This run uses the IHP SG13G2 PDK with a modified .lib file. The gates' delay, capacitance and power values were changed, so the results differ from those of the original IHP SG13G2. The other PDK files (.lef, .gds, wire RC) are unchanged.

===== src/rtl/io_display_ctrl.sv =====
// IO output peripheral: LED latch plus a scanned 8-digit hex display.
// Store strobes from the IO decoder land here; outputs drive board pins.
module io_display_ctrl #(
  parameter int unsigned SCAN_DIV = 50000,
  parameter int unsigned DIGITS   = 8
) (
  input  logic        clock,
  input  logic        reset,
  input  logic        ioWrite,
  input  logic        LEDCtrl,
  input  logic        SegCtrl,
  input  logic [1:0]  addr_low,
  input  logic [15:0] write_data,
  output logic [23:0] LED,
  output logic [7:0]  seg_an,
  output logic [7:0]  seg_out
);

  localparam logic [31:0] LP_PLAST = 32'(SCAN_DIV - 1);
  localparam logic [2:0]  LP_ILAST = 3'(DIGITS - 1);

  logic [23:0] r_led;
  logic [31:0] r_segv;
  logic [31:0] r_pcnt;
  logic [2:0]  r_idx;
  logic [7:0]  r_an;
  logic [7:0]  r_seg;

  logic        w_led_lo;
  logic        w_led_hi;
  logic        w_seg_lo;
  logic        w_seg_hi;
  logic        w_wrap;
  logic [3:0]  w_nib;
  logic [7:0]  w_an;
  logic [7:0]  w_one;

  function automatic logic [7:0] hex7(input logic [3:0] n);
    logic [7:0] p;
    unique case (n)
      4'h0: p = 8'hC0;
      4'h1: p = 8'hF9;
      4'h2: p = 8'hA4;
      4'h3: p = 8'hB0;
      4'h4: p = 8'h99;
      4'h5: p = 8'h92;
      4'h6: p = 8'h82;
      4'h7: p = 8'hF8;
      4'h8: p = 8'h80;
      4'h9: p = 8'h90;
      4'hA: p = 8'h88;
      4'hB: p = 8'h83;
      4'hC: p = 8'hC6;
      4'hD: p = 8'hA1;
      4'hE: p = 8'h86;
      4'hF: p = 8'h8E;
    endcase
    return p;
  endfunction

  // LED select wins over segment select when both are asserted
  assign w_led_lo = ioWrite & LEDCtrl & (addr_low == 2'd0);
  assign w_led_hi = ioWrite & LEDCtrl & (addr_low == 2'd2);
  assign w_seg_lo = ioWrite & SegCtrl & ~LEDCtrl & (addr_low == 2'd0);
  assign w_seg_hi = ioWrite & SegCtrl & ~LEDCtrl & (addr_low == 2'd2);

  always_ff @(posedge clock or negedge reset) begin
    if (!reset) begin
      r_led  <= '0;
      r_segv <= '0;
    end else begin
      unique case (1'b1)
        w_led_lo: r_led[15:0]   <= write_data;
        w_led_hi: r_led[23:16]  <= write_data[7:0];
        w_seg_lo: r_segv[15:0]  <= write_data;
        w_seg_hi: r_segv[31:16] <= write_data;
        default: ;
      endcase
    end
  end

  assign w_wrap = (r_pcnt == LP_PLAST);

  always_ff @(posedge clock or negedge reset) begin
    if (!reset) begin
      r_pcnt <= '0;
      r_idx  <= '0;
    end else if (w_wrap) begin
      r_pcnt <= '0;
      r_idx  <= (r_idx == LP_ILAST) ? 3'd0 : r_idx + 3'd1;
    end else begin
      r_pcnt <= r_pcnt + 32'd1;
    end
  end

  // Outputs lag idx by one edge, so each slot stays SCAN_DIV wide
  assign w_one = 8'd1;
  assign w_an  = ~(w_one << r_idx);
  assign w_nib = r_segv[{r_idx, 2'b00} +: 4];

  always_ff @(posedge clock or negedge reset) begin
    if (!reset) begin
      r_an  <= 8'hFF;
      r_seg <= 8'hFF;
    end else begin
      r_an  <= w_an;
      r_seg <= hex7(w_nib);
    end
  end

  assign LED     = r_led;
  assign seg_an  = r_an;
  assign seg_out = r_seg;

endmodule


===== config.mk =====
export PLATFORM = ihp-sg13g2
export DESIGN_NAME = io_display_ctrl
export DESIGN_NICKNAME = d
export VERILOG_FILES = /design/src/rtl/io_display_ctrl.sv
export SDC_FILE = /design/constraint.sdc
export NUM_CORES = 1
export LEC_CHECK = 0
export BUFFER_PORTS_ARGS = -buffer_cell sg13g2_buf_2
export CORE_UTILIZATION = 61
export DETAILED_ROUTE_END_ITERATION = 16
export LIB_FILES = /design/modified/sg13g2_stdcell_typ_1p20V_25C.lib
export PLACE_DENSITY = 0.89
export SETUP_SLACK_MARGIN = 0.15
export SLEW_MARGIN = 20
export SYNTH_ARGS = -nofsm -noshare
export SYNTH_HDL_FRONTEND = slang
export SYNTH_SLANG_ARGS = --single-unit

===== constraint.sdc =====
create_clock -name clock -period 2.9 [get_ports clock]
set_input_delay 0.58 -clock clock [delete_from_list [all_inputs] [get_ports clock]]
set_output_delay 0.58 -clock clock [all_outputs]
set_load 0.05 [all_outputs]

===== ihp-sg13g2_excerpts/config.mk =====
# From ihp-sg13g2/config.mk (excerpt)
# A value set with ?= is a default, which the design's own settings replace.
export DONT_USE_CELLS += \
sg13g2_lgcp_1 \
sg13g2_sighold \
sg13g2_slgcp_1 \
sg13g2_dfrbp_2
export IO_PLACER_V ?= Metal2
export IO_PLACER_H ?= Metal3
export MIN_ROUTING_LAYER    ?= Metal2
export MAX_ROUTING_LAYER    ?= Metal5

===== ihp-sg13g2_excerpts/tech.lef =====
# From ihp-sg13g2/lef/sg13g2_tech.lef (excerpt)
LAYER Metal1
  TYPE ROUTING ;
  DIRECTION HORIZONTAL ;
  PITCH 0.42 ;
  WIDTH 0.16 ;
END Metal1
LAYER Metal2
  TYPE ROUTING ;
  DIRECTION VERTICAL ;
  PITCH 0.48 ;
  WIDTH 0.20 ;
END Metal2
LAYER Metal3
  TYPE ROUTING ;
  DIRECTION HORIZONTAL ;
  PITCH 0.42 ;
  WIDTH 0.20 ;
END Metal3
LAYER Metal4
  TYPE ROUTING ;
  DIRECTION VERTICAL ;
  PITCH 0.48 ;
  WIDTH 0.20 ;
END Metal4
LAYER Metal5
  TYPE ROUTING ;
  DIRECTION HORIZONTAL ;
  PITCH 0.42 ;
  WIDTH 0.20 ;
END Metal5
# From ihp-sg13g2/lef/sg13g2_stdcell.lef (excerpt)
SITE CoreSite
  CLASS CORE ;
  SIZE 0.48 BY 3.78 ;
END CoreSite

===== ihp-sg13g2_excerpts/setRC.tcl =====
# From ihp-sg13g2/setRC.tcl (excerpt)
# kohm/um and pF/um, for estimates until the routed wires are extracted.
set_layer_rc -layer Metal2 -resistance 2.53519E-03 -capacitance 1.69121E-04
set_layer_rc -layer Metal3 -resistance 1.54329E-03 -capacitance 1.82832E-04
set_layer_rc -layer Metal4 -resistance 6.31424E-04 -capacitance 1.66454E-04
set_layer_rc -layer Metal5 -resistance 6.84051E-04 -capacitance 8.57431E-05
set_wire_rc -signal -resistance 2.07259E-03 -capacitance 1.73072E-04
set_wire_rc -clock -resistance 2.48603E-03 -capacitance 1.44812E-04

===== ihp-sg13g2_excerpts/modified/cells.lib =====
/* modified .lib: these are not the original PDK's values */
/* An excerpt, not the whole library; the values are the modified ones that the flow read. It holds,
   for a selection of cell families, the type with the most instances after synthesis of run 1. Some
   cells of the worst setup path after layout of run 1 are included. Delay tables are given for some
   arcs of that path, cut to the rows and columns near its slews and loads. Where several tables fit
   an arc's edges, the slowest sets its delay; tables that set no delay on this path are left out.
   The other tables are samples, cut to their first index points. Other cells, attributes and tables
   are omitted. */
/* /design/modified/sg13g2_stdcell_typ_1p20V_25C.lib (modified) */
library (sg13g2_stdcell_typ_1p20V_25C) {
  delay_model : table_lookup;
  capacitive_load_unit (1,pf);
  leakage_power_unit : "1pW";
  time_unit : "1ns";
  voltage_unit : "1V";
  nom_voltage : 1.2;
  power_lut_template (POWER_7x7ds1) {
    variable_1 : input_transition_time;
    variable_2 : total_output_net_capacitance;
  }
  lu_table_template (TIMING_DELAY_7x7ds1) {
    variable_1 : input_net_transition;
    variable_2 : total_output_net_capacitance;
  }
  power_lut_template (passive_POWER_7x1ds1) {
    variable_1 : input_transition_time;
  }
  cell (sg13g2_a21oi_1) {
    area : 9.072;
    cell_leakage_power : 105.319;
    pin (Y) {
      direction : "output";
      function : "!((A1*A2)+B1)";
      max_capacitance : 0.3;
      timing () {
        related_pin : "A1";
        timing_sense : negative_unate;
        timing_type : combinational;
        cell_rise (TIMING_DELAY_7x7ds1) {
          index_1 ("0.0186, 0.0966");
          index_2 ("0.001, 0.0234, 0.039");
          values ( \
            "0.0516012, 0.196573, 0.29561", \
            "0.0799126, 0.232278, 0.331781" \
          );
        }
      }
    }
    pin (A1) {
      direction : "input";
      capacitance : 0.00310434;
    }
    pin (A2) {
      direction : "input";
      capacitance : 0.00314097;
    }
    pin (B1) {
      direction : "input";
      capacitance : 0.00296464;
    }
  }
  cell (sg13g2_and2_1) {
    area : 9.072;
    cell_leakage_power : 107.336;
    pin (X) {
      direction : "output";
      function : "(A*B)";
      max_capacitance : 0.3;
      timing () {
        related_pin : "A";
        timing_sense : positive_unate;
        timing_type : combinational;
        cell_rise (TIMING_DELAY_7x7ds1) {
          index_1 ("0.0186, 0.0966");
          index_2 ("0.001, 0.0234");
          values ( \
            "0.0483972, 0.0986099", \
            "0.0718957, 0.122819" \
          );
        }
      }
    }
    pin (A) {
      direction : "input";
      capacitance : 0.0032799;
    }
    pin (B) {
      direction : "input";
      capacitance : 0.00327159;
    }
  }
  cell (sg13g2_buf_1) {
    area : 7.2576;
    cell_leakage_power : 78.3251;
    pin (X) {
      direction : "output";
      function : "A";
      max_capacitance : 0.3;
      timing () {
        related_pin : "A";
        timing_sense : positive_unate;
        timing_type : combinational;
        cell_rise (TIMING_DELAY_7x7ds1) {
          index_1 ("0.0186, 0.0966");
          index_2 ("0.001, 0.0234");
          values ( \
            "0.0352876, 0.0818736", \
            "0.0589118, 0.105952" \
          );
        }
      }
    }
    pin (A) {
      direction : "input";
      capacitance : 0.00235393;
    }
  }
  cell (sg13g2_dfrbpq_1) {
    area : 48.9888;
    cell_leakage_power : 357.361;
    pin (Q) {
      direction : "output";
      function : "IQ";
      max_capacitance : 0.3;
      timing () {
        related_pin : "CLK";
        timing_sense : non_unate;
        timing_type : rising_edge;
        cell_rise (TIMING_DELAY_7x7ds1) {
          index_1 ("0.0186, 0.0966");
          index_2 ("0.001, 0.0234, 0.039");
          values ( \
            "0.203206, 0.288023, 0.344334", \
            "0.252048, 0.337613, 0.394074" \
          );
        }
      }
    }
    pin (CLK) {
      direction : "input";
      capacitance : 0.0025758;
      internal_power () {
        rise_power (passive_POWER_7x1ds1) {
          index_1 ("0.0186, 0.0966");
          values ( \
            "0.0146922, 0.0141785" \
          );
        }
      }
    }
    pin (D) {
      direction : "input";
      capacitance : 0.00132025;
    }
    pin (RESET_B) {
      direction : "input";
      capacitance : 0.00473059;
    }
    ff (IQ,IQN) {
      clear : "RESET_B'";
      clocked_on : "CLK";
      next_state : "D";
    }
  }
  cell (sg13g2_inv_1) {
    area : 5.4432;
    cell_leakage_power : 42.2121;
    pin (Y) {
      direction : "output";
      function : "!(A)";
      max_capacitance : 0.3;
      timing () {
        related_pin : "A";
        timing_sense : negative_unate;
        timing_type : combinational;
        cell_rise (TIMING_DELAY_7x7ds1) {
          index_1 ("0.0186, 0.0966");
          index_2 ("0.001, 0.0234, 0.039");
          values ( \
            "0.0195365, 0.0806521, 0.12173", \
            "0.0378417, 0.12101, 0.163725" \
          );
        }
      }
    }
    pin (A) {
      direction : "input";
      capacitance : 0.00338359;
    }
  }
  cell (sg13g2_mux2_1) {
    area : 18.144;
    cell_leakage_power : 216.778;
    pin (X) {
      direction : "output";
      function : "(!S*A0)+(S*A1)";
      max_capacitance : 0.3;
      timing () {
        related_pin : "A0";
        timing_sense : positive_unate;
        timing_type : combinational;
        cell_rise (TIMING_DELAY_7x7ds1) {
          index_1 ("0.0186, 0.0966");
          index_2 ("0.001, 0.0234");
          values ( \
            "0.0785401, 0.148746", \
            "0.113845, 0.184382" \
          );
        }
      }
      internal_power () {
        related_pin : "S";
        rise_power (POWER_7x7ds1) {
          index_1 ("0.0186, 0.0966");
          index_2 ("0.001, 0.0234, 0.039");
          values ( \
            "0.0111644, 0.0116326, 0.0116664", \
            "0.0110521, 0.0114965, 0.0115683" \
          );
        }
      }
    }
    pin (A0) {
      direction : "input";
      capacitance : 0.00314202;
    }
    pin (A1) {
      direction : "input";
      capacitance : 0.00325961;
    }
    pin (S) {
      direction : "input";
      capacitance : 0.00570685;
    }
  }
  cell (sg13g2_nand2_1) {
    area : 7.2576;
    cell_leakage_power : 52.8096;
    pin (Y) {
      direction : "output";
      function : "!(A*B)";
      max_capacitance : 0.3;
    }
    pin (A) {
      direction : "input";
      capacitance : 0.00265506;
    }
    pin (B) {
      direction : "input";
      capacitance : 0.00273987;
    }
  }
  cell (sg13g2_nand4_1) {
    area : 10.8864;
    pin (Y) {
      direction : "output";
      function : "!(A*B*C*D)";
      max_capacitance : 0.3;
      timing () {
        related_pin : "A";
        timing_sense : negative_unate;
        timing_type : combinational;
        cell_fall (TIMING_DELAY_7x7ds1) {
          index_1 ("0.0186, 0.0966, 0.174");
          index_2 ("0.001, 0.0234, 0.039");
          values ( \
            "0.0634278, 0.262193, 0.398174", \
            "0.092445, 0.299146, 0.435636", \
            "0.11289, 0.336047, 0.473396" \
          );
        }
      }
      timing () {
        related_pin : "C";
        timing_sense : negative_unate;
        timing_type : combinational;
        cell_fall (TIMING_DELAY_7x7ds1) {
          index_1 ("0.174, 0.3294");
          index_2 ("0.0234, 0.039, 0.0648");
          values ( \
            "0.347619, 0.484835, 0.710085", \
            "0.39959, 0.541187, 0.768444" \
          );
        }
      }
      timing () {
        related_pin : "D";
        timing_sense : negative_unate;
        timing_type : combinational;
        cell_fall (TIMING_DELAY_7x7ds1) {
          index_1 ("0.174, 0.3294, 0.6408");
          index_2 ("0.001, 0.0234");
          values ( \
            "0.140415, 0.347914", \
            "0.169264, 0.392957", \
            "0.208274, 0.468838" \
          );
        }
      }
    }
    pin (A) {
      direction : "input";
      capacitance : 0.00264135;
    }
    pin (B) {
      direction : "input";
      capacitance : 0.00276951;
    }
    pin (C) {
      direction : "input";
      capacitance : 0.00278674;
    }
    pin (D) {
      direction : "input";
      capacitance : 0.00275939;
    }
  }
  cell (sg13g2_nor2_1) {
    area : 7.2576;
    cell_leakage_power : 49.7541;
    pin (Y) {
      direction : "output";
      function : "!(A+B)";
      max_capacitance : 0.3;
    }
    pin (A) {
      direction : "input";
      capacitance : 0.00310149;
    }
    pin (B) {
      direction : "input";
      capacitance : 0.00297744;
    }
  }
  cell (sg13g2_nor3_2) {
    area : 16.3296;
    pin (Y) {
      direction : "output";
      function : "!(A+B+C)";
      max_capacitance : 0.6;
      timing () {
        related_pin : "C";
        timing_sense : negative_unate;
        timing_type : combinational;
        cell_rise (TIMING_DELAY_7x7ds1) {
          index_1 ("0.3294, 0.6408");
          index_2 ("0.001, 0.0468");
          values ( \
            "0.102354, 0.36908", \
            "0.130391, 0.465209" \
          );
        }
      }
    }
    pin (A) {
      direction : "input";
      capacitance : 0.00587488;
    }
    pin (B) {
      direction : "input";
      capacitance : 0.00586684;
    }
    pin (C) {
      direction : "input";
      capacitance : 0.00568329;
    }
  }
  cell (sg13g2_nor4_2) {
    area : 21.7728;
    pin (Y) {
      direction : "output";
      function : "!(A+B+C+D)";
      max_capacitance : 0.6;
      timing () {
        related_pin : "B";
        timing_sense : negative_unate;
        timing_type : combinational;
        cell_rise (TIMING_DELAY_7x7ds1) {
          index_1 ("0.3294, 0.6408");
          index_2 ("0.001, 0.0468, 0.078");
          values ( \
            "0.169325, 0.464713, 0.649121", \
            "0.196501, 0.535637, 0.7281" \
          );
        }
      }
    }
    pin (A) {
      direction : "input";
      capacitance : 0.00587406;
    }
    pin (B) {
      direction : "input";
      capacitance : 0.0058315;
    }
    pin (C) {
      direction : "input";
      capacitance : 0.0057855;
    }
    pin (D) {
      direction : "input";
      capacitance : 0.00564465;
    }
  }
  cell (sg13g2_o21ai_1) {
    area : 9.072;
    cell_leakage_power : 105.111;
    pin (Y) {
      direction : "output";
      function : "!((A1+A2)*B1)";
      max_capacitance : 0.3;
      timing () {
        related_pin : "A1";
        timing_sense : negative_unate;
        timing_type : combinational;
        cell_rise (TIMING_DELAY_7x7ds1) {
          index_1 ("0.0186, 0.0966");
          index_2 ("0.001, 0.0234, 0.039");
          values ( \
            "0.046789, 0.156539, 0.231689", \
            "0.0667438, 0.179222, 0.25457" \
          );
        }
      }
    }
    pin (A1) {
      direction : "input";
      capacitance : 0.00445045;
    }
    pin (A2) {
      direction : "input";
      capacitance : 0.00440959;
    }
    pin (B1) {
      direction : "input";
      capacitance : 0.00423671;
    }
  }
  cell (sg13g2_or3_1) {
    area : 12.7008;
    cell_leakage_power : 75.5923;
    pin (X) {
      direction : "output";
      function : "(A+B+C)";
      max_capacitance : 0.3;
      timing () {
        related_pin : "A";
        timing_sense : positive_unate;
        timing_type : combinational;
        cell_rise (TIMING_DELAY_7x7ds1) {
          index_1 ("0.0186, 0.0966, 0.174");
          index_2 ("0.001, 0.0234, 0.039");
          values ( \
            "0.0451895, 0.0925379, 0.123135", \
            "0.0738094, 0.121434, 0.152003", \
            "0.0932673, 0.141656, 0.172199" \
          );
        }
      }
    }
    pin (A) {
      direction : "input";
      capacitance : 0.00345033;
    }
    pin (B) {
      direction : "input";
      capacitance : 0.00336175;
    }
    pin (C) {
      direction : "input";
      capacitance : 0.0031961;
    }
  }
  cell (sg13g2_tiehi) {
    area : 7.2576;
    cell_leakage_power : 34.259;
    pin (L_HI) {
      direction : "output";
      function : "1";
    }
  }
  cell (sg13g2_xnor2_1) {
    area : 14.5152;
    cell_leakage_power : 118.808;
    pin (Y) {
      direction : "output";
      function : "!(A^B)";
      max_capacitance : 0.3;
      timing () {
        related_pin : "B";
        timing_sense : positive_unate;
        timing_type : combinational;
        when : "A";
        cell_fall (TIMING_DELAY_7x7ds1) {
          index_1 ("0.0186, 0.0966, 0.174");
          index_2 ("0.001, 0.0234, 0.039");
          values ( \
            "0.0561131, 0.127288, 0.176913", \
            "0.0810872, 0.154144, 0.203941", \
            "0.0973034, 0.171263, 0.221043" \
          );
        }
      }
      internal_power () {
        related_pin : "B";
        rise_power (POWER_7x7ds1) {
          index_1 ("0.0186, 0.0966");
          index_2 ("0.001, 0.0234");
          values ( \
            "0.0153525, 0.0152887", \
            "0.0147017, 0.015006" \
          );
        }
      }
    }
    pin (A) {
      direction : "input";
      capacitance : 0.00663371;
    }
    pin (B) {
      direction : "input";
      capacitance : 0.00600421;
    }
  }
}

# results with the modified .lib
-- Cells and area after synthesis of run 1, for the excerpt's cell types
- cells by type (library cell ; count ; total area (µm²)):
    dfrbpq_1 ; 106 ; 5192.8
    mux2_1 ; 63 ; 1143.1
    inv_1 ; 27 ; 147.0
    nor2_1 ; 23 ; 166.9
    xnor2_1 ; 22 ; 319.3
    nand2_1 ; 20 ; 145.2
    buf_1 ; 13 ; 94.3
    and2_1 ; 10 ; 90.7
    nand4_1 ; 7 ; 76.2
    a21oi_1 ; 6 ; 54.4
    o21ai_1 ; 6 ; 54.4
    or3_1 ; 4 ; 50.8
    nor4_2 ; 1 ; 21.8
    nor3_2 ; 1 ; 16.3
    tiehi ; 1 ; 7.3
    types not in the excerpt (14) ; 65 ; 843.6
    all cells ; 375 ; 8424.2

-- Cell delays on the worst setup path of the routed design of run 1
With extracted wires. A load is pins plus wire; the timer also models wire resistance, so a delay can differ from the table's value at that load.
- path kind: reg-to-reg
- clock arrival at the launching flip-flop: 0.2307 ns
- arcs (library cell ; timing arc ; edges ; input wire delay (ns) ; slew at the input (ns) ; fanout ; load capacitance (pF) ; cell delay (ns) ; arrival at the output (ns)):
    dfrbpq_1 ; CLK to Q ; rise to rise ; 0.0000 ; 0.0233 ; 5 ; 0.0236 ; 0.2915 ; 0.5222
    nand4_1 ; A to Y ; rise to fall ; 0.0002 ; 0.1320 ; 7 ; 0.0362 ; 0.4282 ; 0.9505
    nor4_2 ; B to Y ; fall to rise ; 0.0004 ; 0.4613 ; 4 ; 0.0196 ; 0.3080 ; 1.2588
    nand4_1 ; C to Y ; rise to fall ; 0.0002 ; 0.2447 ; 5 ; 0.0248 ; 0.3833 ; 1.6423
    nor3_2 ; C to Y ; fall to rise ; 0.0003 ; 0.3367 ; 4 ; 0.0205 ; 0.2170 ; 1.8596
    nand4_1 ; D to Y ; rise to fall ; 0.0002 ; 0.1951 ; 1 ; 0.0071 ; 0.2014 ; 2.0613
    xnor2_1 ; B to Y ; fall to fall ; 0.0001 ; 0.1361 ; 1 ; 0.0024 ; 0.0940 ; 2.1553
- data arrival time: 2.1553 ns
- data required time: 2.9815 ns
- setup slack: 0.8262 ns

# results with the modified .lib
==> results of run 1 <==
[metrics by stage]
step | cell area, µm² | instances | setup WS, ps
2_1_floorplan | 8420 | 375 | 1230
3_3_place_gp | 9090 | 453 | 955
3_5_place_dp | 9090 | 453 | 861
4_1_cts | 9540 | 476 | 848
5_1_grt | 9540 | 476 | 705
6_report | 9540 | 476 | 826
[worst max-delay path by stage]
stage               from          to  slack (ps)  cells after the start
2_1_floorplan    LEDCtrl  r_segv[12]        1230                      4
3_3_place_gp   r_pcnt[0]  r_pcnt[31]         950                      6
3_5_place_dp   r_pcnt[0]  r_pcnt[30]         860                      6
4_1_cts        r_pcnt[0]  r_pcnt[30]         850                      6
5_1_grt        r_pcnt[0]  r_pcnt[31]         710                      6
6_report       r_pcnt[0]  r_pcnt[31]         830                      6
[where the power goes]
group / total, W / switching, W / internal (W)
Combinational: 0.000594 / 0.000320 / 0.000274
Clock: 0.000931 / 0.000320 / 0.000611
Sequential: 0.00304 / 0.0000697 / 0.00297
Total: 0.00456 / 0.000710 / 0.00385
[layout by cell type (no fill, tap or decap)]
| cell | Yosys | layout |
|---|---|---|
| a21o_1 | 1 | 1 |
| buf_8 | 0 | 16 |
| o21ai_1 | 6 | 6 |
| nor2_1 | 23 | 23 |
| nor4_1 | 8 | 8 |
| buf_1 | 13 | 31 |
| a221oi_1 | 4 | 4 |
| nor3_2 | 1 | 1 |
| nand2b_1 | 3 | 3 |
| mux4_1 | 4 | 4 |
| and2_1 | 10 | 10 |
| nand4_1 | 7 | 7 |
| a21oi_1 | 6 | 6 |
| xor2_1 | 12 | 12 |
| and3_1 | 2 | 2 |
| or3_1 | 4 | 4 |
| xnor2_1 | 22 | 22 |
| tiehi | 1 | 1 |
| nand3b_1 | 3 | 3 |
| and4_1 | 1 | 1 |
| nand2_1 | 20 | 20 |
| buf_2 | 0 | 67 |
| nor3_1 | 15 | 15 |
| a22oi_1 | 2 | 2 |
| mux2_1 | 63 | 63 |
| buf_4 | 1 | 1 |
| nor4_2 | 1 | 1 |
| inv_1 | 27 | 27 |
| or2_1 | 1 | 1 |
| nand3_1 | 8 | 8 |
| dfrbpq_1 | 106 | 106 |
[worst reg2reg max path, delay by kind of cell (launching register included)]
family | cells | stage delay [ps]
xor+xnor | 1 | 90
flops | 1 | 290
simple gates | 5 | 1540
[area by class of cell]
type / instances / area [µm²] / share of cell area
clock buffers: 23 / 446 / 0.0468
inverters: 27 / 147 / 0.0154
multi-input cells: 227 / 2970 / 0.311
flip-flops and latches: 106 / 5190 / 0.544
tie cells: 1 / 7.26 / 0.000761
repair buffers: 92 / 778 / 0.0816
[logic make-up after synthesis]
kind of cell | Yosys count | synth area share
AOI/OAI and AO/OA | 19 | 0.0239
buffers and inverters | 41 | 0.0304
xor gates and xnor gates | 34 | 0.0586
other | 1 | 0.000862
muxes | 67 | 0.154
DFF | 106 | 0.616
and+or+nand+nor | 107 | 0.116
[state kept, by name, indices dropped and copies added, names as in the netlist]
| signal | count |
|---|---|
| r_pcnt | 32 |
| r_segv | 32 |
| LED | 24 |
| seg_an | 8 |
| seg_out | 7 |
| r_idx | 3 |
[layer usage]
layer,up-vias,track usage,wire length (µm)
Metal5,-,0,27
Metal4,4,0.00177,373
Metal3,62,0.114,5290
Metal2,1330,0.203,7030
Metal1,1574,-,-
==> impl_metrics.csv, run 1 <==
group,metric,value,unit
outcome,status,"finished with violations",
outcome,violations,"fanout limit",
synth,syn_avg_cell_area,22.5,µm²
synth,synth_common_cells,"106 x dfrbpq_1, 63 x mux2_1, 27 x inv_1",
pwr,ir_worst_vdd,3660,µV
routing,wire_per_inst,26.7,µm
clock_network,htree_levels,4,
floorplan,die-area,0.0233,mm²
finish,num-fill-cells,539,
clock_network,cts.sinks,106,
floorplan,core.rowCount,30,
finish,syn_to_final_growth,13.2,%
worst_setup_path,cp-start-kind,"flop",
synth,synth.distinct_cells,29,
worst_hold_path,hold_class,"flop to flop",
timing,fin_crit,2070,ps
synth,synth.area.top_cells,"dfrbpq_1 62%, mux2_1 14%, xnor2_1 3.8%, xor2_1 2.1%, nor2_1 2.0%",
worst_setup_path,r2r-start,"r_pcnt[0]",
synth,ys_ff_latch,106,
synth,postSynthCellCount,375,
clock_network,post_cts_resized,0,
floorplan,start_util,0.634,
floorplan,die_h,153,µm
worst_setup_path,cp_max_fo,7,
synth,ys_dominant_reg_cell,"dfrbpq_1",
routing,via_per_inst,6.24,
timing,drv_fanout,1,
worst_setup_path,timing.rr.end,"r_pcnt[31]",
timing,setup_violations,0,
finish,utilization,0.718,
clock_network,tritoncts,"built",
clock_network,hold_buffers,0,
timing,hold_viol_final,0,
synth,ys_warn_count,1,
routing,drcViolationCount,0,
synth,ys_seq_area_frac,0.616,
worst_setup_path,path_cells,"nand4_1, nor4_2, nand4_1, nor3_2, nand4_1, xnor2_1",
clock_network,root_buffer,"buf_4",
worst_setup_path,crit_required,2980,ps
worst_setup_path,critPathArrivalTime,2160,ps
worst_setup_path,crit_family,"simple AND/OR/NAND/NOR gates",
worst_setup_path,regToRegSetupSlack,830,ps
timing,setup_tns,0,ps
timing,slew_headroom,0.728,
timing,final_max_slew_viol_count,0,
placed_design,dp.final_hpwl,9.88,mm
worst_setup_path,critPathBufInv,0,
synth,yosysMostFrequentCell,"dfrbpq_1",
clock_network,cts_made_buffers,17,
routing,totalWireLength,12.7,mm
clock_network,clk_latency,230,ps
finish,drive_gt1_frac,0.181,
worst_setup_path,slowest_delay,430,ps
synth,yosys.area.top_type,"dfrbpq_1",
clock_network,cts_setup_buffers,0,
worst_setup_path,cp_slowest_cell,"nand4_1",
placed_design,port_buffers,61,
worst_setup_path,reg2reg_depth,6,
routing,firstDrtPassIters,4,
timing,worstMarginPinSlew,681,ps
floorplan,die_w,153,µm
pwr,power_density,478,mW/mm²
clock_network,clk_path_buf_depth,2,
global_routing,grt_max_degree,17,
global_routing,grt_use_total,0.0769,
worst_hold_path,min_to,"r_pcnt[31]",
global_routing,grt-ovfl-total,0,
finish,nets,495,
finish,n_antenna_cell,0,
floorplan,n_tap_cell,0,
worst_hold_path,whs_path_depth,1,
floorplan,core,0.0133,mm²
placed_design,gp_congestion,0.502,
synth,synth_area,0.00842,mm²
timing,clock_skew,3.08,ps
pwr,p_total,0.00456,W
routing,dr.first_iter.drc_count,167,
worst_hold_path,hp-start,"r_pcnt[31]",
worst_setup_path,cp-end-kind,"flop",
run,max-cap-violations,0,
clock_network,cts.reportedPaths.clkPinSlew,20,ps
synth,synth_top_area_frac,0.616,
global_routing,grt_pass1_wl,20.5,mm
worst_setup_path,critPathKind,"flop to flop",
floorplan,io_pins,63,
routing,ant_nets,0,
timing,fin_crit_sh,0.715,
global_routing,antenna_found_initial,0,
global_routing,grt_pass1_vias,3169,
timing,rsz0062_at_grt,"no",
timing,clock.fmax,482,MHz
synth,syn_nets,398,
pwr,power.leakage,193,nW
timing,hold_ws,349,ps
routing,vias,2970,
worst_setup_path,cp_common_cell,"nand4_1",
(Power assumes the default switching activity.)
==> run 2, diff against run 1 <==
--- a/config.mk
+++ b/config.mk
@@ -5,11 +5,12 @@
 export SDC_FILE = /design/constraint.sdc
 export NUM_CORES = 1
 export LEC_CHECK = 0
+export ABC_AREA = 1
 export BUFFER_PORTS_ARGS = -buffer_cell sg13g2_buf_2
-export CORE_UTILIZATION = 61
+export CORE_UTILIZATION = 51
 export DETAILED_ROUTE_END_ITERATION = 16
 export LIB_FILES = /design/modified/sg13g2_stdcell_typ_1p20V_25C.lib
-export PLACE_DENSITY = 0.89
+export PLACE_DENSITY = 0.79
 export SETUP_SLACK_MARGIN = 0.15
 export SLEW_MARGIN = 20
 export SYNTH_ARGS = -nofsm -noshare
==> constraint.sdc (replaced) <==
create_clock -name clock -period 1.9 [get_ports clock]
set_input_delay 0.38 -clock clock [delete_from_list [all_inputs] [get_ports clock]]
set_output_delay 0.38 -clock clock [all_outputs]
set_load 0.05 [all_outputs]
# results with the modified .lib
==> impl_metrics.csv, run 2 <==
group,metric,value,unit
outcome,status,"finished with violations",
outcome,violations,"fanout limit",
placed_design,port_buffers,61,
clock_network,tritoncts,"built",
worst_setup_path,crit_required,1970,ps
floorplan,die_w,163,µm
worst_setup_path,cp_max_fo,6,
clock_network,cts.sinks,106,
routing,firstDrtPassIters,4,
floorplan,die_h,163,µm
worst_setup_path,r2r-start,"r_pcnt[1]",
synth,ys_warn_count,1,
global_routing,antenna_found_initial,0,
synth,synth_top_area_frac,0.625,
synth,ys_ff_latch,106,
placed_design,dp.final_hpwl,10.3,mm
worst_hold_path,hp-start,"write_data[2]",
worst_setup_path,cp_common_cell,"nor3_2",
worst_setup_path,critPathBufInv,4,
finish,syn_to_final_growth,17.4,%
synth,synth.area.top_cells,"dfrbpq_1 63%, nor2_1 5.8%, inv_1 4.4%, o21ai_1 4.4%, nand2_1 4.2%",
timing,rsz0062_at_grt,"yes",
clock_network,hold_buffers,0,
routing,dr.first_iter.drc_count,212,
finish,n_antenna_cell,0,
routing,metal2_length,7.13,mm
global_routing,grt_use_total,0.0732,
routing,wl_metal3,6.21,mm
floorplan,die-area,0.0265,mm²
global_routing,grt_pass1_vias,3602,
worst_setup_path,path_cells,"and3_2, nand4_1, buf_2, nor3_2, nand4_1, buf_1, nor3_2, nand4_1, buf_2, nor3_2, nand3_1, buf_4, nor3_2, xnor2_1",
synth,synth_area,0.00831,mm²
clock_network,clk_latency,230,ps
synth,syn_nets,490,
worst_setup_path,slowest_delay,240,ps
clock_network,cts.reportedPaths.clkPinSlew,20,ps
worst_setup_path,cp-start-kind,"flop",
worst_setup_path,startpoint,"r_pcnt[1]",
timing,fin_crit_sh,0.921,
pwr,p_total,0.00696,W
synth,yosys.area.top_type,"dfrbpq_1",
routing,totalWireLength,13.7,mm
clock_network,htree_levels,4,
floorplan,n_tap_cell,0,
timing,setup_tns,0,ps
worst_setup_path,critPathArrivalTime,1820,ps
run,max-cap-violations,0,
synth,postSynthCellCount,467,
floorplan,core,0.0159,mm²
worst_setup_path,critPathKind,"flop to flop",
worst_hold_path,hold_class,"primary input to flop",
finish,layout.cells.most_common_list,"103 x dfrbpq_1, 72 x buf_2, 65 x inv_1",
timing,worstMarginPinSlew,358,ps
clock_network,cts_made_buffers,17,
synth,syn_avg_cell_area,17.8,µm²
pwr,ir_worst_vdd,12800,µV
pwr,power.leakage,274,nW
global_routing,grt-ovfl-total,0,
finish,finalNonFillerCells,605,
routing,drcViolationCount,0,
floorplan,io_pins,63,
routing,wl_metal4,381,µm
routing,ant_nets,0,
clock_network,clk_path_buf_depth,2,
timing,fin_crit,1750,ps
timing,clock.fmax,572,MHz
finish,nets,615,
clock_network,root_buffer,"buf_4",
synth,synth_common_cells,"106 x dfrbpq_1, 67 x inv_1, 66 x nor2_1",
timing,slew_headroom,0.857,
floorplan,start_util,0.524,
routing,via_per_inst,5.82,
global_routing,grt_pass1_wl,22.2,mm
timing,clock_skew,2.56,ps
placed_design,dp_cells,559,
worst_setup_path,cp-end-kind,"flop",
synth,ys_seq_area_frac,0.625,
finish,final_common_cell,"dfrbpq_1",
finish,drive_gt1_frac,0.185,
routing,wire_per_inst,22.7,µm
timing,final_max_slew_viol_count,0,
worst_setup_path,crit_family,"simple AND/OR/NAND/NOR gates",
timing,drv_fanout,1,
worst_setup_path,cp_slowest_cell,"dfrbpq_2",
placed_design,gp_congestion,0.549,
timing,hold_viol_final,0,
floorplan,core.rowCount,33,
synth,yosysMostFrequentCell,"dfrbpq_1",
global_routing,grt_max_degree,17,
timing,setup_violations,0,
pwr,power_density,713,mW/mm²
synth,synth.distinct_cells,29,
routing,vias,3519,
synth,ys_dominant_reg_cell,"dfrbpq_1",
run 2: worst paths after layout:
path	cells past startpoint	endpoint	slack, ps
setup / recovery	14	r_pcnt[30]	150
hold / removal	3	r_segv[18]	300
setup reg to reg	14	r_pcnt[30]	150
hold reg to reg	2	r_segv[16]	350
max in group asynchronous	4	LED[7]	1080
min in group asynchronous	2	LED[18]	460
run 2: area by class of cell:
type                            instances  area [µm²]
Timing Repair Buffer                  120         998
Fill cell                             801        6110
Clock buffer                           32         512
Inverter                               68         379
Sequential cell                       106        5200
Multi-Input combinational cell        278        2660
Tie cell                                1        7.26
run 2: worst min-delay path, cell delays in order:
cell and delay, ps:
buf_2 40, nand2_1 40, o21ai_1 30
run 2: logic make-up (layout without fill, tap and decap cells):
group / count (synthesis) / in the layout / synth area share
AO/OA/AOI/OAI: 83 / 83 / 0.0950
XOR/XNOR: 19 / 19 / 0.0332
buffers and inverters: 82 / 220 / 0.0579
flip-flops: 106 / 106 / 0.625
multiplexers: 9 / 9 / 0.0197
other: 1 / 1 / 0.000874
AND/OR/NAND/NOR: 167 / 167 / 0.168
run 2: what timing repair did:
item,in CTS,in global routing
pin swaps,3,5
setup buffers,7,7
endpoints found under the setup margin,11,16
resized for setup,1,16
run 2: report_power, final:
part | internal [W] | switching, W | total [W]
combinational | 0.000325 | 0.000503 | 0.000828
sequential | 0.00451 | 0.0000914 | 0.00460
clock | 0.00101 | 0.000525 | 0.00153
run 2: per-stage QoR:
| step | cell area (µm²) | setup WS [ps] | hold WS, ps | util |
|---|---|---|---|---|
| after floorplan | 8310 | -147 | 313 | - |
| after global placement | 9090 | 59.9 | 324 | 0.573 |
| after detailed placement | 9090 | -3.45 | 329 | 0.573 |
| after CTS | 9650 | 160 | 294 | 0.608 |
| after global routing | 9760 | 26.8 | 288 | 0.615 |
| final | 9760 | 151 | 304 | 0.615 |
run 2: per-layer routing:
metal   vias up  track usage  part of all wire
Metal2     1576        0.182              0.52
Metal4        2            0             0.028
Metal5        -            0           0.00044
Metal3       86        0.118              0.45
Metal1     1855            -                 -
==> run 3, diff against run 2 <==
--- a/config.mk
+++ b/config.mk
@@ -6,11 +6,12 @@
 export NUM_CORES = 1
 export LEC_CHECK = 0
 export ABC_AREA = 1
-export BUFFER_PORTS_ARGS = -buffer_cell sg13g2_buf_2
-export CORE_UTILIZATION = 51
+export CORE_UTILIZATION = 55
 export DETAILED_ROUTE_END_ITERATION = 16
+export DONT_BUFFER_PORTS = 1
 export LIB_FILES = /design/modified/sg13g2_stdcell_typ_1p20V_25C.lib
 export PLACE_DENSITY = 0.79
+export REMOVE_ABC_BUFFERS = 1
 export SETUP_SLACK_MARGIN = 0.15
 export SLEW_MARGIN = 20
 export SYNTH_ARGS = -nofsm -noshare
# results with the modified .lib
==> impl_metrics.csv, run 3 (same netlist as run 2, synthesis figures left out) <==
group,metric,value,unit
pwr,clkPwrFrac,0.215,
pwr,combPwrFrac,0.070,
routing,ant_nets,0,
placed_design,post_dp_cell_area,0.00840,mm²
worst_setup_path,cp-start-kind,"flop",
timing,setup_tns,0,ps
routing,dr.first_iter.drc_count,294,
floorplan,n_tap_cell,0,
placed_design,port_buffers,0,
clock_network,clk_latency,230,ps
worst_setup_path,reg2reg_depth,14,
finish,num-fill-cells,734,
finish,n_antenna_cell,0,
pwr,p_total,0.00667,W
timing,hold_ws,253,ps
timing,fin_crit_sh,0.914,
global_routing,grt_pass1_wl,20.6,mm
global_routing,grt_use_total,0.0715,
worst_setup_path,cp_slowest_cell,"dfrbpq_2",
finish,final_cell_area,0.00902,mm²
timing,drv_fanout,1,
clock_network,cts.sinks,106,
finish,nets,538,
routing,firstDrtPassIters,5,
worst_setup_path,critPathBufInv,4,
floorplan,die-area,0.0249,mm²
timing,slew_headroom,0.867,
floorplan,core.rowCount,32,
worst_setup_path,regToRegSetupSlack,160,ps
routing,drcViolationCount,0,
worst_setup_path,startpoint,"r_pcnt[0]",
timing,final_max_slew_viol_count,0,
clock_network,htree_levels,4,
timing,clock.fmax,576,MHz
worst_setup_path,timing.rr.end,"r_pcnt[30]",
clock_network,hold_buffers,0,
routing,vias,3142,
floorplan,die_w,158,µm
global_routing,grt-ovfl-total,0,
routing,wire_per_inst,24.3,µm
placed_design,dp.final_hpwl,9.13,mm
worst_setup_path,crit_end,"r_pcnt[30]",
pwr,p_int,0.00564,W
global_routing,grt_pass1_vias,3317,
finish,layout.cells.most_common_list,"103 x dfrbpq_1, 65 x inv_1, 60 x nor2_1",
worst_setup_path,cp-end-kind,"flop",
worst_setup_path,crit_required,1970,ps
floorplan,core,0.0148,mm²
global_routing,grt_max_degree,107,
worst_setup_path,cp_max_fo,6,
worst_setup_path,slowest_delay,260,ps
routing,via_per_inst,6.05,
pwr,power_density,739,mW/mm²
clock_network,cts.reportedPaths.clkPinSlew,20,ps
worst_hold_path,hold_class,"primary input to flop",
pwr,pwr-share-seq,0.715,
finish,utilization,0.609,
worst_setup_path,r2r-start,"r_pcnt[0]",
timing,setup_violations,0,
timing,clock_skew,2.43,ps
clock_network,clk_path_buf_depth,2,
worst_setup_path,critPathArrivalTime,1810,ps
worst_setup_path,cp_common_cell,"nor3_2",
floorplan,io_pins,63,
outcome,status,"finished with violations",
outcome,violations,"fanout limit",
pwr,ir_worst_vdd,6160,µV
pwr,power.leakage,256,nW
worst_setup_path,path_cells,"and3_2, nand4_1, buf_2, nor3_2, nand4_1, buf_2, nor3_2, nand4_1, buf_2, nor3_2, nand3_1, buf_4, nor3_2, xnor2_1",
worst_setup_path,path_depth,14,
timing,rsz0062_at_grt,"yes",
worst_setup_path,critPathKind,"flop to flop",
timing,hold_viol_final,0,
timing,fin_crit,1740,ps
routing,totalWireLength,12.6,mm
finish,final_common_cell,"dfrbpq_1",
floorplan,die_h,158,µm
clock_network,tritoncts,"built",
pwr,switching_share,0.153,
global_routing,antenna_found_initial,0,
placed_design,gp_congestion,0.518,
floorplan,start_util,0.561,
clock_network,root_buffer,"buf_4",
finish,drive_gt1_frac,0.100,
timing,worstMarginPinSlew,334,ps
run,max-cap-violations,0,
finish,syn_to_final_growth,8.54,%
clock_network,cts_made_buffers,17,
pwr,p_switching,0.00102,W
worst_setup_path,crit_family,"simple AND/OR/NAND/NOR gates",
## run 3: cell types whose count changed in the layout (fill, tap and decap cells not counted)
| cell | before | now |
|---|---|---|
| nor2_2 | 6 | 7 |
| buf_1 | 62 | 35 |
| nor3_1 | 5 | 6 |
| buf_2 | 72 | 13 |
| nor3_2 | 7 | 6 |
| nor2_1 | 61 | 60 |
| nand2_2 | 1 | 0 |
| nand2_1 | 47 | 48 |
## run 3: timing repair
action | 4_1_cts | 5_1_grt
setup buffers | 4 | 12
pin swaps | 1 | 3
setup endpoints to repair | 12 | 19
gates resized for setup | 3 | 17
## run 3: how the worst min path moves through the flow
stage / startpoint / end / cells after the start
floorplan: r_pcnt[1] / r_pcnt[1] / 1
global placement: r_pcnt[1] / r_pcnt[1] / 1
detailed placement: r_segv[26] / r_segv[26] / 2
CTS: write_data[5] / r_segv[5] / 2
global route: write_data[5] / r_segv[5] / 2
finish: write_data[4] / r_segv[20] / 2
## run 3: final cells by class
type                    count  area (µm²)  share of cell area
clock buffers              23         446              0.0495
inverters                  68         379              0.0421
multi-input cells         278        2650               0.294
flip-flops and latches    106        5200               0.576
tie cells                   1        7.26            0.000805
repair buffers             43         332              0.0368
## run 3: per-stage QoR
| step | cells | setup WS, ps |
|---|---|---|
| global route | 519 | 35.4 |
| floorplan | 453 | -402 |
| detailed placement | 480 | -33.1 |
| CTS | 507 | 142 |
| finish | 519 | 163 |
| global placement | 480 | 61.6 |
## run 3: routing by layer
| layer | up-vias | track usage | routed length (µm) |
|---|---|---|---|
| Metal5 | - | 0 | 0 |
| Metal4 | 0 | 0.000552 | 278 |
| Metal3 | 54 | 0.113 | 5600 |
| Metal2 | 1395 | 0.180 | 6710 |
| Metal1 | 1693 | - | - |
## run 3: power groups by stage
stage | logic, W | registers (W) | clock network, W
floorplan | 0.000402 | 0.00476 | 0
global placement | 0.000453 | 0.00479 | 0
detailed placement | 0.000472 | 0.00479 | 0
CTS | 0.000472 | 0.00477 | 0.00145
global route | 0.000522 | 0.00479 | 0.00153
finish | 0.000467 | 0.00477 | 0.00143
